File: config.mk
export PLATFORM = asap7
export DESIGN_NAME = fifo_wr_adapter
export DESIGN_NICKNAME = d
export VERILOG_FILES = /design/src/rtl/fifo_wr_adapter_pkg.sv /design/src/rtl/fifo_wr_adapter_wr_skid_queue.sv /design/src/rtl/fifo_wr_adapter.sv
export SDC_FILE = /design/constraint.sdc
export NUM_CORES = 1
export LEC_CHECK = 0
export BUFFER_PORTS_ARGS = -buffer_cell BUFx4_ASAP7_75t_R
export CORE_ASPECT_RATIO = 0.75
export CORE_MARGIN = 3
export CORE_UTILIZATION = 62
export CORNER = TC
export CTS_BUF_LIST = BUFx16f_ASAP7_75t_R
export DETAILED_ROUTE_END_ITERATION = 10
export GPL_ROUTABILITY_DRIVEN = 0
export PLACE_DENSITY = 0.87
export SKIP_CTS_REPAIR_TIMING = 1
export SLEW_MARGIN = 10
export SYNTH_ARGS = -nofsm -noshare
export SYNTH_HDL_FRONTEND = slang
export SYNTH_SLANG_ARGS = --single-unit
File: constraint.sdc
# times in ps, capacitances in fF
create_clock -name clk_w -period 580 [get_ports clk_w]
set_clock_uncertainty 15 [all_clocks]
set_input_delay 29 -clock clk_w [delete_from_list [all_inputs] [get_ports clk_w]]
set_output_delay 29 -clock clk_w [all_outputs]
set_load 1 [all_outputs]
File: src/rtl/fifo_wr_adapter_pkg.sv
// Shared definitions for the write-side FIFO source adapter:
// default widths and the width helpers used by the queue pointers,
// buf_level and hwm.
package fifo_wr_adapter_pkg;

    localparam int DEF_DATA_W    = 8;
    localparam int DEF_BUF_DEPTH = 4;
    localparam int DEF_CNT_W     = 16;

    // Ceiling log2; returns 0 for values <= 1.
    function automatic int clog2_f(input int value);
        int result;
        result = 0;
        for (int i = 0; i < 31; i++) begin
            if (int'(32'd1 << i) < value) begin
                result = i + 1;
            end
        end
        return result;
    endfunction

    // Queue pointer width: one extra bit to tell full from empty.
    function automatic int ptr_w_f(input int depth);
        return clog2_f(depth) + 1;
    endfunction

    // Width of a word count covering queue plus output register.
    function automatic int lvl_w_f(input int depth);
        return clog2_f(depth + 1) + 1;
    endfunction

endpackage

File: src/rtl/fifo_wr_adapter_wr_skid_queue.sv
// wr_skid_queue: circular buffer of DEPTH entries with push/pop,
// occupancy count and head data. Pointers carry one wrap bit.
module wr_skid_queue
    import fifo_wr_adapter_pkg::*;
#(
    parameter int DATA_W = DEF_DATA_W,
    parameter int DEPTH  = DEF_BUF_DEPTH
) (
    input  logic                        clk_w,
    input  logic                        reset_n,
    input  logic                        push,
    input  logic [DATA_W-1:0]           push_data,
    input  logic                        pop,
    output logic [DATA_W-1:0]           head_data,
    output logic [ptr_w_f(DEPTH)-1:0]   count,
    output logic                        empty,
    output logic                        full
);

    localparam int PTR_W = ptr_w_f(DEPTH);

    logic [PTR_W-1:0]  wr_ptr_r;
    logic [PTR_W-1:0]  rd_ptr_r;
    logic [DATA_W-1:0] mem_r [DEPTH];

    // Pointer update; contents are discarded by simply zeroing the pointers.
    always_ff @(posedge clk_w or negedge reset_n) begin
        if (!reset_n) begin
            wr_ptr_r <= {PTR_W{1'b0}};
            rd_ptr_r <= {PTR_W{1'b0}};
        end else begin
            if (push) begin
                wr_ptr_r <= wr_ptr_r + {{(PTR_W-1){1'b0}}, 1'b1};
            end
            if (pop) begin
                rd_ptr_r <= rd_ptr_r + {{(PTR_W-1){1'b0}}, 1'b1};
            end
        end
    end

    // Storage write; entries need no reset because pointers define validity.
    always_ff @(posedge clk_w) begin
        if (push) begin
            mem_r[wr_ptr_r[PTR_W-2:0]] <= push_data;
        end
    end

    // Status and head data derived from the pointers.
    always_comb begin
        head_data = mem_r[rd_ptr_r[PTR_W-2:0]];
        count     = wr_ptr_r - rd_ptr_r;
        empty     = (wr_ptr_r == rd_ptr_r);
        full      = (wr_ptr_r[PTR_W-1] != rd_ptr_r[PTR_W-1]) &&
                    (wr_ptr_r[PTR_W-2:0] == rd_ptr_r[PTR_W-2:0]);
    end

endmodule

File: src/rtl/fifo_wr_adapter.sv
// fifo_wr_adapter: write-side source adapter for the async FIFO (clk_w domain).
// Buffers a valid/ready stream in a skid queue plus one output register and
// drives wr_en/data_w while honouring the FIFO full flag. Zero words can be
// dropped when the path is congested (FILTER_ZERO).
// Build option: define FIFO_WR_ADAPTER_STAT_EN to make drop_cnt and hwm live;
// otherwise both read as 0 and their registers are not built.
module fifo_wr_adapter
    import fifo_wr_adapter_pkg::*;
#(
    parameter int DATA_W      = DEF_DATA_W,
    parameter int BUF_DEPTH   = DEF_BUF_DEPTH,
    parameter int FILTER_ZERO = 1,
    parameter int CNT_W       = DEF_CNT_W
) (
    input  logic                           clk_w,
    input  logic                           reset_n,
    input  logic                           in_valid,
    input  logic [DATA_W-1:0]              in_data,
    output logic                           in_ready,
    input  logic                           full,
    output logic                           wr_en,
    output logic [DATA_W-1:0]              data_w,
    output logic [lvl_w_f(BUF_DEPTH)-1:0]  buf_level,
    output logic [CNT_W-1:0]               drop_cnt,
    output logic [lvl_w_f(BUF_DEPTH)-1:0]  hwm
);

    localparam int PTR_W = ptr_w_f(BUF_DEPTH);
    localparam int LVL_W = lvl_w_f(BUF_DEPTH);
    localparam logic [PTR_W-1:0] DEPTH_C = PTR_W'(BUF_DEPTH);

    logic              alive_r;
    logic              out_valid_r;
    logic [DATA_W-1:0] data_r;

    logic [DATA_W-1:0] q_head_s;
    logic [PTR_W-1:0]  q_count_s;
    logic              q_empty_s;
    logic              q_full_s;

    logic              filt_s;
    logic              in_ready_s;
    logic              accept_s;
    logic              drop_s;
    logic              keep_s;
    logic              wr_en_s;
    logic              load_s;
    logic              pop_s;
    logic              bypass_s;
    logic              push_s;
    logic [LVL_W-1:0]  buf_level_s;

    wr_skid_queue #(
        .DATA_W (DATA_W),
        .DEPTH  (BUF_DEPTH)
    ) u_queue (
        .clk_w     (clk_w),
        .reset_n   (reset_n),
        .push      (push_s),
        .push_data (in_data),
        .pop       (pop_s),
        .head_data (q_head_s),
        .count     (q_count_s),
        .empty     (q_empty_s),
        .full      (q_full_s)
    );

    // Handshake, filter and routing decisions for this cycle.
    always_comb begin
        filt_s      = (FILTER_ZERO != 0) && (in_data == {DATA_W{1'b0}});
        in_ready_s  = alive_r & ((q_count_s < DEPTH_C) | filt_s);
        accept_s    = in_valid & in_ready_s;
        // A zero word only drops when nothing can move: FIFO full and queue full.
        drop_s      = accept_s & filt_s & full & q_full_s;
        keep_s      = accept_s & ~drop_s;
        wr_en_s     = out_valid_r & ~full;
        load_s      = ~out_valid_r | wr_en_s;
        pop_s       = load_s & ~q_empty_s;
        // Bypass only when the queue is empty, so ordering is preserved.
        bypass_s    = load_s & q_empty_s & keep_s;
        push_s      = keep_s & ~bypass_s;
        buf_level_s = LVL_W'(q_count_s) + LVL_W'(out_valid_r);
    end

    // in_ready stays low during reset and rises on the first edge after release.
    always_ff @(posedge clk_w or negedge reset_n) begin
        if (!reset_n) begin
            alive_r <= 1'b0;
        end else begin
            alive_r <= 1'b1;
        end
    end

    // Output register: reload when empty or being written; data held otherwise.
    always_ff @(posedge clk_w or negedge reset_n) begin
        if (!reset_n) begin
            out_valid_r <= 1'b0;
            data_r      <= {DATA_W{1'b0}};
        end else if (load_s) begin
            if (pop_s) begin
                out_valid_r <= 1'b1;
                data_r      <= q_head_s;
            end else if (bypass_s) begin
                out_valid_r <= 1'b1;
                data_r      <= in_data;
            end else begin
                out_valid_r <= 1'b0;
            end
        end
    end

`ifdef FIFO_WR_ADAPTER_STAT_EN
    localparam logic [LVL_W-1:0] LVL_MAX_C = LVL_W'(BUF_DEPTH + 1);

    logic [CNT_W-1:0] drop_cnt_r;
    logic [LVL_W-1:0] hwm_r;

    // Saturating count of discarded zero words.
    always_ff @(posedge clk_w or negedge reset_n) begin
        if (!reset_n) begin
            drop_cnt_r <= {CNT_W{1'b0}};
        end else if (drop_s && (drop_cnt_r != {CNT_W{1'b1}})) begin
            drop_cnt_r <= drop_cnt_r + {{(CNT_W-1){1'b0}}, 1'b1};
        end
    end

    // High-water mark of buf_level, clamped to total capacity.
    always_ff @(posedge clk_w or negedge reset_n) begin
        if (!reset_n) begin
            hwm_r <= {LVL_W{1'b0}};
        end else if (buf_level_s > hwm_r) begin
            hwm_r <= (buf_level_s > LVL_MAX_C) ? LVL_MAX_C : buf_level_s;
        end
    end

    assign drop_cnt = drop_cnt_r;
    assign hwm      = hwm_r;
`else
    assign drop_cnt = {CNT_W{1'b0}};
    assign hwm      = {LVL_W{1'b0}};
`endif

    assign in_ready  = in_ready_s;
    assign wr_en     = wr_en_s;
    assign data_w    = data_r;
    assign buf_level = buf_level_s;

endmodule

# Yosys cells after proc, flatten, opt, wreduce, memory -nomap -nowiden

Memories as Yosys holds them, arrays and structs flattened.
Cells that the tools add are included.

Register bits: 16
RAM bits: 32
Word-level logic and storage cells: 42
Memories kept: 1

Add/sub/neg operators: 4
$lt $le $gt $ge: 1
Equality and inequality tests: 3
Muxes and demuxes: 6
Bitwise gates (word level): 18
Reductions and logical operators: 4

Memory list:

| name          | depth | bits a word | rd ports | clocked after Yosys merged registers in | wr ports | line                                | source |
|---|---|---|---|---|---|---|---|
| u_queue.mem_r | 4     | 8           | 1        | 0                                       | 1        | fifo_wr_adapter_wr_skid_queue.sv:24 | `logic [DATA_W-1:0] mem_r [DEPTH];` |

Operators with widths:

| operator              | number |
|---|---|
| $mux W8               | 2 |
| $and A1 B1 Y1         | 11 |
| $logic_not A8 Y1      | 1 |
| $add A3 B1 Y3 const B | 2 |
| $not A1 Y1            | 5 |
| $add A3 B1 Y4         | 1 |
| $mux W1               | 4 |
| $eq A3 B3 Y1          | 1 |
| $lt A3 B3 Y1 const B  | 1 |
| $sub A3 B3 Y3         | 1 |
| $eq A2 B2 Y1          | 1 |
| $or A1 B1 Y1          | 2 |
| $reduce_and A2 Y1     | 1 |
| $reduce_bool A2 Y1    | 1 |
| $logic_and A1 B1 Y1   | 1 |
| $ne A1 B1 Y1          | 1 |

# Longest topological paths before layout

Gate-level depths: netlist of run 1.

Depth in word-level cells: 15
Mapped depth: 10
Gate-level depth less buffers: 7

# Modules after synthesis

Synthesis of run 1 repeated with hierarchy kept, for this count alone.

Cells, all modules: 337
Area total of the unflattened synthesis: 41.728 um2

By module, submodules not included:

| module          | instances | cells each | area each (um2) |
|---|---|---|---|
| wr_skid_queue   | 1         | 211        | 27.308 |
| fifo_wr_adapter | 1         | 126        | 14.420 |

# Worst setup path after synthesis of run 1

Ideal clock, no wire load.

Kind: register to register
Start point: register u_queue.rd_ptr_r[0]
End point: register data_r[0], in the netlist data_w[0]
Data arrival time: 359.1 ps
Setup slack: 197.3 ps
Stages on the path, launching flop included: 10
Buffers on the path: 2
Period minus slack after synthesis: 382.7 ps
Cells stage by stage: DFFASRHQNx1 > BUFx2 > INVx1 > BUFx2 > AND2x2 > FAx1 > XNOR2x2 > OR4x1 > AO33x2 > OA21x2

Longest elaborated chain between the ends: 13
Elaborated cells on any way between the ends: 21

RTL lines:

| element                             | line                                | source |
|---|---|---|
| from (decl)                         | fifo_wr_adapter_wr_skid_queue.sv:23 | `logic [PTR_W-1:0] rd_ptr_r;` |
| from (signal assigned)              | fifo_wr_adapter_wr_skid_queue.sv:30 | `rd_ptr_r <= {PTR_W{1'b0}};` |
| from (signal assigned)              | fifo_wr_adapter_wr_skid_queue.sv:36 | `rd_ptr_r <= rd_ptr_r + {{(PTR_W-1){1'b0}}, 1'b1};` |
| $sub A3 B3 Y3                       | fifo_wr_adapter_wr_skid_queue.sv:51 | `count = wr_ptr_r - rd_ptr_r;` |
| $lt A3 B3 Y1                        | fifo_wr_adapter.sv:71               | `in_ready_s = alive_r & ((q_count_s < DEPTH_C) \| filt_s);` |
| $or A1 B1 Y1                        | fifo_wr_adapter.sv:71               |  |
| $and A1 B1 Y1                       | fifo_wr_adapter.sv:71               |  |
| $and A1 B1 Y1                       | fifo_wr_adapter.sv:72               | `accept_s = in_valid & in_ready_s;` |
| $and A1 B1 Y1 (3 in series)         | fifo_wr_adapter.sv:74               | `drop_s = accept_s & filt_s & full & q_full_s;` |
| $not A1 Y1                          | fifo_wr_adapter.sv:75               | `keep_s = accept_s & ~drop_s;` |
| $and A1 B1 Y1                       | fifo_wr_adapter.sv:75               |  |
| $and A1 B1 Y1                       | fifo_wr_adapter.sv:80               | `bypass_s = load_s & q_empty_s & keep_s;` |
| $reduce_bool A2 Y1 (no source line) | n/a                                 |  |
| $reduce_and A2 Y1 (no source line)  | n/a                                 |  |
| to (signal assigned)                | fifo_wr_adapter.sv:98               | `data_r <= {DATA_W{1'b0}};` |
| to (signal assigned)                | fifo_wr_adapter.sv:102              | `data_r <= q_head_s;` |
| to (signal assigned)                | fifo_wr_adapter.sv:105              | `data_r <= in_data;` |
| to (decl)                           | fifo_wr_adapter.sv:34               | `logic [DATA_W-1:0] data_r;` |

Several ways; a longest one is shown, not always the timed one.
A chain may end at the register's enable or synchronous reset.

# Worst setup path in the final report of run 1

Start point: register u_queue.rd_ptr_r[0]
End point: output in_ready

Longest elaborated chain between the ends: 4

RTL lines:

| element       | line                                | source |
|---|---|---|
| $sub A3 B3 Y3 | fifo_wr_adapter_wr_skid_queue.sv:51 |  |
| $lt A3 B3 Y1  | fifo_wr_adapter.sv:71               |  |
| $or A1 B1 Y1  | fifo_wr_adapter.sv:71               |  |
| $and A1 B1 Y1 | fifo_wr_adapter.sv:71               |  |
| to (decl)     | fifo_wr_adapter.sv:19               | `output logic in_ready,` |

Every way passes these cells.

==> results of run 1 <==
-- through the flow --
stage / power [mW] / hold WS [ps]
floorplan: 0.590 / -7.16
global placement: 0.656 / 21.9
detailed placement: 0.661 / 21.7
CTS: 0.761 / -21.1
global route: 0.790 / 20.1
finish: 0.762 / 17.7
-- cell families (layout without fill, tap and decap cells) --
kind of cell               Yosys count  count (layout)
and+or+nand+nor                    106             106
buffers and inverters               88              82
AOI/OAI and AO/OA                   73              73
DFF                                 48              48
xor gates and xnor gates            13              13
other                                2              37
adders and majority gates            1               1
-- cell usage in the layout (no fill, tap or decap), types with 2 or more instances in the layout --
master / n
OA21x2_ASAP7_75t_R: 38
OR2x4_ASAP7_75t_R: 2
DFFASRHQNx1_ASAP7_75t_R: 16
AND3x1_ASAP7_75t_R: 3
TIELOx1_ASAP7_75t_R: 20
OA211x2_ASAP7_75t_R: 15
BUFx3_ASAP7_75t_R: 2
NAND2x1_ASAP7_75t_R: 22
TIEHIx1_ASAP7_75t_R: 17
BUFx16f_ASAP7_75t_R: 5
OR5x1_ASAP7_75t_R: 33
BUFx2_ASAP7_75t_R: 2
XNOR2x1_ASAP7_75t_R: 3
AND2x2_ASAP7_75t_R: 10
XNOR2x2_ASAP7_75t_R: 7
BUFx4_ASAP7_75t_R: 25
OR4x1_ASAP7_75t_R: 3
AO21x1_ASAP7_75t_R: 9
OR3x1_ASAP7_75t_R: 9
NOR2x1_ASAP7_75t_R: 7
AOI21x1_ASAP7_75t_R: 3
INVx1_ASAP7_75t_R: 45
DFFHQNx1_ASAP7_75t_R: 32
AND5x1_ASAP7_75t_R: 2
XOR2x2_ASAP7_75t_R: 3
AO33x2_ASAP7_75t_R: 6
INVx2_ASAP7_75t_R: 2
AND4x1_ASAP7_75t_R: 10
-- cell type report --
cell class              count  area (µm²)
clock buffers               5        1.60
clock inverters             3       0.190
fillers                   315        17.5
inverters                  45        1.97
multi-input cells         193        21.2
flip-flops and latches     48        15.4
well taps                  50        1.46
tie cells                  37        1.62
repair buffers             29        2.87
-- how the worst min path moves through the flow --
stage	from	cells past startpoint	slack, ps	endpoint
6_report	reset_n	3	18	data_w[3]
5_1_grt	reset_n	3	20	data_w[2]
4_1_cts	reset_n	1	-21	u_queue.rd_ptr_r[2]
3_5_place_dp	reset_n	1	22	data_w[5]
3_3_place_gp	reset_n	1	22	data_w[5]
2_1_floorplan	reset_n	0	-7	alive_r
-- metal layers --
metal  vias up  global-route usage (%)  wire (µm)
M2        1658                    12.7        315
M7           -                       0          0
M3         321                    10.6        465
M1        1175                       -          -
M6           0                       0          0
M4          44                    2.39        158
M5           0                    1.68         44
-- critical path, delay by kind of cell, from the launching register on --
family	cells	cell delay (ps)
buf+inv	2	75
fa+ha+maj	1	32
xor+xnor	1	48
simple gates	3	105
flops	1	89
-- power by group through the flow --
stage / Clock (mW) / Sequential (mW) / Combinational (mW)
2_1_floorplan: 0 / 0.218 / 0.372
3_3_place_gp: 0 / 0.225 / 0.431
3_5_place_dp: 0 / 0.226 / 0.435
4_1_cts: 0.0993 / 0.224 / 0.437
5_1_grt: 0.102 / 0.228 / 0.460
6_report: 0.0993 / 0.225 / 0.439
-- Yosys cell counts, types with 6 or more instances --
library cell,instances
AO21x1_ASAP7_75t_R,9
INVx1_ASAP7_75t_R,45
BUFx2_ASAP7_75t_R,39
DFFHQNx1_ASAP7_75t_R,32
NOR2x1_ASAP7_75t_R,7
OA21x2_ASAP7_75t_R,38
OR3x1_ASAP7_75t_R,9
OA211x2_ASAP7_75t_R,15
NAND2x1_ASAP7_75t_R,22
AND2x2_ASAP7_75t_R,10
DFFASRHQNx1_ASAP7_75t_R,16
AO33x2_ASAP7_75t_R,6
AND4x1_ASAP7_75t_R,10
OR5x1_ASAP7_75t_R,33
XNOR2x2_ASAP7_75t_R,7
-- flip-flops by register name, indices dropped and copies added (netlist names) --
signal	cells
alive_r	1
data_w	8
out_valid_r	1
u_queue.mem_r	32
u_queue.rd_ptr_r	3
u_queue.wr_ptr_r	3
==> parameters.txt, run 1 <==
Parameter                              Value

Timing
  Max-Slew Margin vs Limit    31.6%
  Measured slew at the worst slew-check pin    219 ps
  Pins Over Slew Limit    0
  Final Hold Vio Count    0
  Count of final setup violators    0
  Peak Freq    2280 MHz
  Worst Setup Slack, final    142 ps
  Setup Total Neg Slack    0 ps
  Final critical path time including I/O delays and setup    438 ps
  Tcrit/Tclk final    75.5%
  Unrepaired setup endpoints after global routing    false

Power and ir drop
  Max IR drop VDD    0.00479 V
  Sw Ratio    37.5%
  Clock Power Share    13.0%
  Register share of total power    29.5%
  Switching Power    286 µW
  Share of power burned in combinational logic    57.5%
  Internal Pwr Total    477 µW
  Power per unit of standard cell area    16500 mW/mm²
  Leakage power    33.8 nW

Worst setup path
  Number of cells traversed by the worst register-to-register path    8
  Largest fanout on the critical path    13
  Terminus of the critical flop-to-flop path    u_queue.mem_r[2][4]
  Most frequent CP cell    AND2x2_ASAP7_75t_R
  CP required    536 ps
  Critical Path Start    u_queue.rd_ptr_r[0]
  Launching element type of the critical path    register
  Critical Path Sink    in_ready
  Largest stage delay, worst path    89 ps
  CP endpoint kind    output pin
  Worst path arrival time    394 ps
  Internal reg-to-reg setup slack    145 ps
  Startpoint-to-endpoint class of the critical path    reg -> out
  Reg-to-Reg Start    u_queue.rd_ptr_r[0]
  Slowest CP cell    DFFASRHQNx1_ASAP7_75t_R
  Cells traversed along the worst timing path    INVx1 -> AND2x2 -> FAx1 -> XNOR2x2 -> OR2x2 -> AND2x2 -> BUFx4

Logic synthesis
  Most used flip-flop cell after synthesis    DFFHQNx1_ASAP7_75t_R
  Sequential area share after synthesis    36.7%
  Post-synthesis instance total    331
  Top-area cell type share of the netlist area    22.2%
  Cell taking the most area after synthesis    DFFHQNx1_ASAP7_75t_R
  Adder-cell share of the synthesized area    0.486%
  Cell variety after synth    34
  Share of synthesized cell area in and, or, nand and nor gates    26.0%
  Async set or reset register ratio after synthesis    33.3%
  Top cells by area, synth    DFFHQNx1_ASAP7_75t_R 22%, DFFASRHQNx1_ASAP7_75t_R 14%, OA21x2_ASAP7_75t_R 9.2%, OR5x1_ASAP7_75t_R 9.2%, BUFx2_ASAP7_75t_R 6.8%
  Share of the synthesized netlist area taken by xor and xnor gates    5.07%
  Yosys Warn Count    1
  Share of the synthesized area in compound gates (AO/OA/AOI/OAI)    19.0%
  Count of state elements after synthesis    48
  Main combinational cell family by area after synthesis    simple AND/OR/NAND/NOR gates
  Synth Area per Inst    0.127 µm²
  Netlist area before placement    42.0 µm²

Clocking
  Deepest clock path buffer count    2
  Clk Latency, worst-skew pair    42 ps
  Number of levels the H-tree was split into    2
  CTS Buf Count    5
  Clock tree from TritonCTS    done
  Clk root buf    BUFx16f_ASAP7_75t_R
  Clock-pin transition on the worst setup and hold timing paths    11 ps
  Number of sinks driven by the clock tree    48

Placed design
  PortBufs    25
  HPWL after DPL    719 µm
  Worst setup slack after placement    150 ps
  Post-Place Cells    400
  Placed instance area    44.4 µm²

Final layout
  Fraction of final layout cells sized beyond drive strength 1    34.2%
  Ant. Diodes    0
  Final design instance area without fill    46.3 µm²
  # nets final    372
  Final std cells w/o fill    410
  Area grow syn2layout    10.4%
  Final core utilization    72.6%

Drt
  Final antenna-violating net count    0
  DRC marker count from the first detailed-route iteration    82
  Post-detailed-routing wire length    983 µm
  Wire length per cell after detailed routing    2.40 µm
  DRC errors left    0
  Total iterations of the first detailed-routing run    4
  Number of vias per cell    7.80
  Number of vias in the routed layout    3198

Hold path
  Type of the most critical hold path    in -> async

Run status
  Run status    completed

GRT
  Vias in the first global route    2781
  Overall routing resource usage    5.65%
  Pin count of the biggest net entering global routing    37
  Wire length of the first global-routing pass    1520 µm
  Gr ovfl total    0

Floorplanning
  Die extent in x    15.5 µm
  Die extent in y    13.1 µm
  Placement Rows    25
  Area inside the core boundary    63.8 µm²
  Initial Util    65.8%
  Die Area    203 µm²
  I/O pin total    46

Flow run
  Max cap viols    0
(Power assumes the default switching activity.)
==> run 2: changes to the inputs <==
CORE_UTILIZATION = 58   (was 62)
PLACE_DENSITY = 0.82   (was 0.87)
clock period = 418 ps   (was 580 ps; I/O delays follow)
==> parameters.txt, run 2 (synthesized netlist as in run 1, its figures left out) <==
Parameter                              Value

Run status
  Run status    completed

Timing
  Unrepaired setup endpoints after global routing    false
  Pins Over Slew Limit    0
  Measured slew at the worst slew-check pin    113 ps
  Max-Slew Margin vs Limit    64.6%
  Count of final setup violators    0
  Setup Total Neg Slack    0 ps
  Final Hold Vio Count    0
  Hold WS    8.20 ps
  Peak Freq    2800 MHz
  Final critical path time including I/O delays and setup    358 ps
  Tcrit/Tclk final    85.6%

Power and ir drop
  Leakage power    34.5 nW
  Sw Ratio    37.3%
  Register share of total power    28.2%
  Switching Power    400 µW
  Clock Power Share    13.0%
  Internal Pwr Total    673 µW
  Total chip power    1.07 mW
  Share of power burned in combinational logic    58.8%
  Max IR drop VDD    0.00611 V
  Power per unit of standard cell area    22900 mW/mm²

Final layout
  Final core utilization    68.3%
  Final std cells w/o fill    417
  Area grow syn2layout    11.7%
  Top library cells by usage in the layout, fill and taps aside    45 x INVx1_ASAP7_75t_R, 38 x OA21x2_ASAP7_75t_R, 33 x OR5x1_ASAP7_75t_R
  Ant. Diodes    0
  # nets final    377
  Flip-flop count of the largest register, all copies and words added    32
  Leading cell type in the layout, fill and taps excluded    INVx1_ASAP7_75t_R
  Fraction of final layout cells sized beyond drive strength 1    35.1%

Worst setup path
  Slowest CP cell    DFFASRHQNx1_ASAP7_75t_R
  CP endpoint kind    output pin
  Number of cells traversed by the worst register-to-register path    5
  Startpoint-to-endpoint class of the critical path    reg -> out
  Reg-to-Reg Start    u_queue.wr_ptr_r[1]
  Largest stage delay, worst path    87 ps
  CP required    382 ps
  Top Family by Delay on Critical Path    flip-flops
  Cells traversed along the worst timing path    FAx1 -> XNOR2x2 -> OR2x2 -> AND2x2 -> BUFx4
  Launching element type of the critical path    register
  Worst path arrival time    322 ps
  Critical Path Sink    in_ready
  Critical Path Start    u_queue.wr_ptr_r[1]
  CP Depth    5
  Crit path buffers/inverters    1
  Internal reg-to-reg setup slack    69 ps
  Terminus of the critical flop-to-flop path    u_queue.wr_ptr_r[2]
  Largest fanout on the critical path    13

Placed design
  Post-Place Cells    407
  PortBufs    25
  HPWL after DPL    721 µm

Drt
  Post-detailed-routing wire length    979 µm
  DRC errors left    0
  Total iterations of the first detailed-routing run    4
  Wire length per cell after detailed routing    2.35 µm
  DRC marker count from the first detailed-route iteration    72
  Number of vias per cell    7.92
  Number of vias in the routed layout    3302
  Final antenna-violating net count    0

Clocking
  Number of sinks driven by the clock tree    48
  Clock-pin transition on the worst setup and hold timing paths    13 ps
  Clk Latency, worst-skew pair    42 ps
  Clock tree from TritonCTS    done
  CTS Buf Count    5
  Number of levels the H-tree was split into    2
  Clk root buf    BUFx16f_ASAP7_75t_R
  Deepest clock path buffer count    2

Floorplanning
  Placement Rows    26
  Die Area    211 µm²
  I/O pin total    46
  Area inside the core boundary    68.6 µm²
  Die extent in x    15.8 µm
  Die extent in y    13.4 µm
  Initial Util    61.2%

Flow run
  Max cap viols    0

GRT
  Vias in the first global route    2749
  Pin count of the biggest net entering global routing    35
  Gr ovfl total    0
  Overall routing resource usage    5.45%
  Wire length of the first global-routing pass    1480 µm

Hold path
  Type of the most critical hold path    in -> async
-- run 2: cell types whose count changed in the layout (fill, tap and decap cells not counted) --
cell,previous run,this run
BUFx3_ASAP7_75t_R,2,6
BUFx6f_ASAP7_75t_R,0,1
INVx2_ASAP7_75t_R,2,1
INVx3_ASAP7_75t_R,1,2
-- run 2: power groups by stage --
stage,Combinational [mW],Sequential (mW),Clock (mW)
2_1_floorplan,0.516,0.302,0
3_3_place_gp,0.621,0.305,0
3_5_place_dp,0.627,0.307,0
4_1_cts,0.630,0.303,0.139
5_1_grt,0.662,0.306,0.143
6_report,0.631,0.303,0.139
-- run 2: tightest hold or removal path, delay by kind of cell --
| family | cells | cell delay [ps] |
|---|---|---|
| buf+inv | 3 | 74 |
-- run 2: area by class of cell --
class,instances,area [µm²]
well taps,52,1.52
inverters,45,1.97
clock inverters,3,0.204
tie cells,37,1.62
flip-flops and latches,48,15.4
clock buffers,5,1.60
repair buffers,34,3.37
multi-input cells,193,21.2
fillers,376,21.7
-- run 2: worst min path at each step --
stage	from	slack, ps	to	cells after the start
final	reset_n	8	data_w[2]	3
after global routing	reset_n	11	data_w[2]	3
after CTS	reset_n	-30	data_w[2]	1
after global placement	reset_n	14	data_w[5]	1
after floorplan	reset_n	-15	alive_r	0
after detailed placement	reset_n	14	data_w[2]	1
-- run 2: stage by stage --
stage | setup slack, ps | cell area [µm²]
6_report | 60.3 | 46.9
5_1_grt | 50.2 | 46.9
4_1_cts | 61.6 | 46.7
3_5_place_dp | 73.9 | 44.9
3_3_place_gp | 78.2 | 44.9
2_1_floorplan | 35.3 | 43.5
-- run 2: per-layer routing --
metal | vias up | routed length [µm] | GRT usage [%]
M1 | 1185 | - | -
M2 | 1716 | 330 | 12.7
M3 | 326 | 443 | 10.1
M4 | 60 | 151 | 2.19
M5 | 11 | 46 | 1.47
M6 | 4 | 5 | 0
M7 | - | 1 | 0
==> run 3: changes to the inputs <==
CORE_UTILIZATION = 47   (was 58)
GPL_TIMING_DRIVEN = 0   (was unset)
PLACE_DENSITY = 0.69   (was 0.82)
==> parameters.txt, run 3 (synthesized netlist as in run 1, its figures left out) <==
Parameter                              Value

Run status
  Run status    completed

Final layout
  Leading cell type in the layout, fill and taps excluded    INVx1_ASAP7_75t_R
  Fraction of final layout cells sized beyond drive strength 1    41.0%
  Top library cells by usage in the layout, fill and taps aside    46 x INVx1_ASAP7_75t_R, 38 x BUFx2_ASAP7_75t_R, 38 x OA21x2_ASAP7_75t_R
  Final design instance area without fill    50.0 µm²
  Area taken by flip-flops and latches    15.4 µm²
  Multi-input combinational cell area    21.3 µm²
  Ant. Diodes    0
  Fill count    474
  Area grow syn2layout    19.1%
  # nets final    414
  Flip-flop count of the largest register, all copies and words added    32
  Final core utilization    58.8%

Floorplanning
  Die extent in x    16.9 µm
  Die Area    240 µm²
  I/O pin total    46
  Initial Util    49.4%
  Area inside the core boundary    85.0 µm²
  Die extent in y    14.2 µm
  Placement Rows    29

Worst setup path
  Launching element type of the critical path    register
  CP endpoint kind    register
  Worst path arrival time    428 ps
  Startpoint-to-endpoint class of the critical path    reg -> reg
  CP required    438 ps
  Number of cells traversed by the worst register-to-register path    10
  Largest fanout on the critical path    10

Timing
  Tcrit/Tclk final    97.5%
  Max-Slew Margin vs Limit    70.8%
  Pins Over Slew Limit    0
  Final critical path time including I/O delays and setup    408 ps
  Setup Total Neg Slack    0 ps
  Count of final setup violators    0
  Measured slew at the worst slew-check pin    93.5 ps
  Unrepaired setup endpoints after global routing    false
  Hold WS    8.56 ps
  Final Hold Vio Count    0
  Peak Freq    2450 MHz

Drt
  DRC errors left    0
  Final antenna-violating net count    0
  Post-detailed-routing wire length    1100 µm
  Number of vias in the routed layout    3388
  Number of vias per cell    7.37
  Wire length per cell after detailed routing    2.39 µm
  DRC marker count from the first detailed-route iteration    115
  Total iterations of the first detailed-routing run    3

Clocking
  Number of levels the H-tree was split into    2
  Clock-pin transition on the worst setup and hold timing paths    13 ps
  Deepest clock path buffer count    2
  Number of sinks driven by the clock tree    48
  Clk Latency, worst-skew pair    43 ps
  Clk root buf    BUFx16f_ASAP7_75t_R
  Clock tree from TritonCTS    done
  CTS Buf Count    5

Power and ir drop
  Leakage power    39.3 nW
  Power per unit of standard cell area    22300 mW/mm²
  Total chip power    1.11 mW
  Max IR drop VDD    0.00786 V

GRT
  Gr ovfl total    0
  Wire length of the first global-routing pass    1650 µm
  Pin count of the biggest net entering global routing    17
  Overall routing resource usage    5.45%
  Vias in the first global route    2991

Placed design
  PortBufs    25
  Placed instance area    47.7 µm²
  HPWL after DPL    811 µm

Flow run
  Max cap viols    0

Hold path
  Type of the most critical hold path    in -> async
==> run 3: changes by cell type in the layout (fill, tap and decap cells not counted) <==
cell / delta
BUFx2_ASAP7_75t_R: +36
BUFx6f_ASAP7_75t_R: +2
BUFx3_ASAP7_75t_R: -1
INVx1_ASAP7_75t_R: +1
INVx2_ASAP7_75t_R: -1
OR2x2_ASAP7_75t_R: -1
OR2x6_ASAP7_75t_R: +1
OR4x1_ASAP7_75t_R: -1
OR4x2_ASAP7_75t_R: +1
==> run 3: metal layers <==
metal / vias to the layer above / routed length [µm] / track usage, %
M1: 1259 / - / -
M6: 0 / 0 / 0
M3: 294 / 476 / 9.95
M5: 0 / 58 / 1.79
M7: - / 0 / 0
M4: 50 / 154 / 2.55
M2: 1785 / 410 / 12.3
==> run 3: final timing paths <==
path                                           from                  end  slack [ps]
max in group asynchronous                   reset_n  u_queue.wr_ptr_r[1]         358
worst min-delay path                        reset_n            data_w[4]           9
worst max-delay path            u_queue.rd_ptr_r[0]            data_w[2]          10
min in group clk_w                       in_data[1]            data_w[1]          24
worst min register to register  u_queue.mem_r[3][6]  u_queue.mem_r[3][6]          52
worst max register to register  u_queue.rd_ptr_r[0]            data_w[2]          10
==> run 3: area by class of cell <==
cell class,instances,area share [%]
repair buffers,29,5.75
flip-flops and latches,48,30.8
multi-input cells,193,42.6
inverters,45,3.94
plain buffers,42,6.65
clock buffers,5,3.21
clock inverters,3,0.379
well taps,58,3.38
tie cells,37,3.24
==> run 3: critical path, stage by stage, from the launching register on <==
cell                     delay [ps]
DFFASRHQNx1_ASAP7_75t_R          65
BUFx6f_ASAP7_75t_R               27
INVx1_ASAP7_75t_R                11
BUFx3_ASAP7_75t_R                27
AND2x2_ASAP7_75t_R               26
FAx1_ASAP7_75t_R                 29
BUFx3_ASAP7_75t_R                28
XNOR2x2_ASAP7_75t_R              39
OR4x2_ASAP7_75t_R                56
AO33x2_ASAP7_75t_R               49
OA21x2_ASAP7_75t_R               24
==> run 3: power breakdown <==
group	internal [mW]	switching, mW
Clock	0.0850	0.0552
Combinational	0.348	0.322
Sequential	0.264	0.0382
Total	0.697	0.415
==> run 3: through the flow <==
stage,setup slack [ps],instances
finish,10.3,460
global route,3.08,460
CTS,-32.2,457
detailed placement,1.90,449
global placement,3.21,449
floorplan,35.3,366
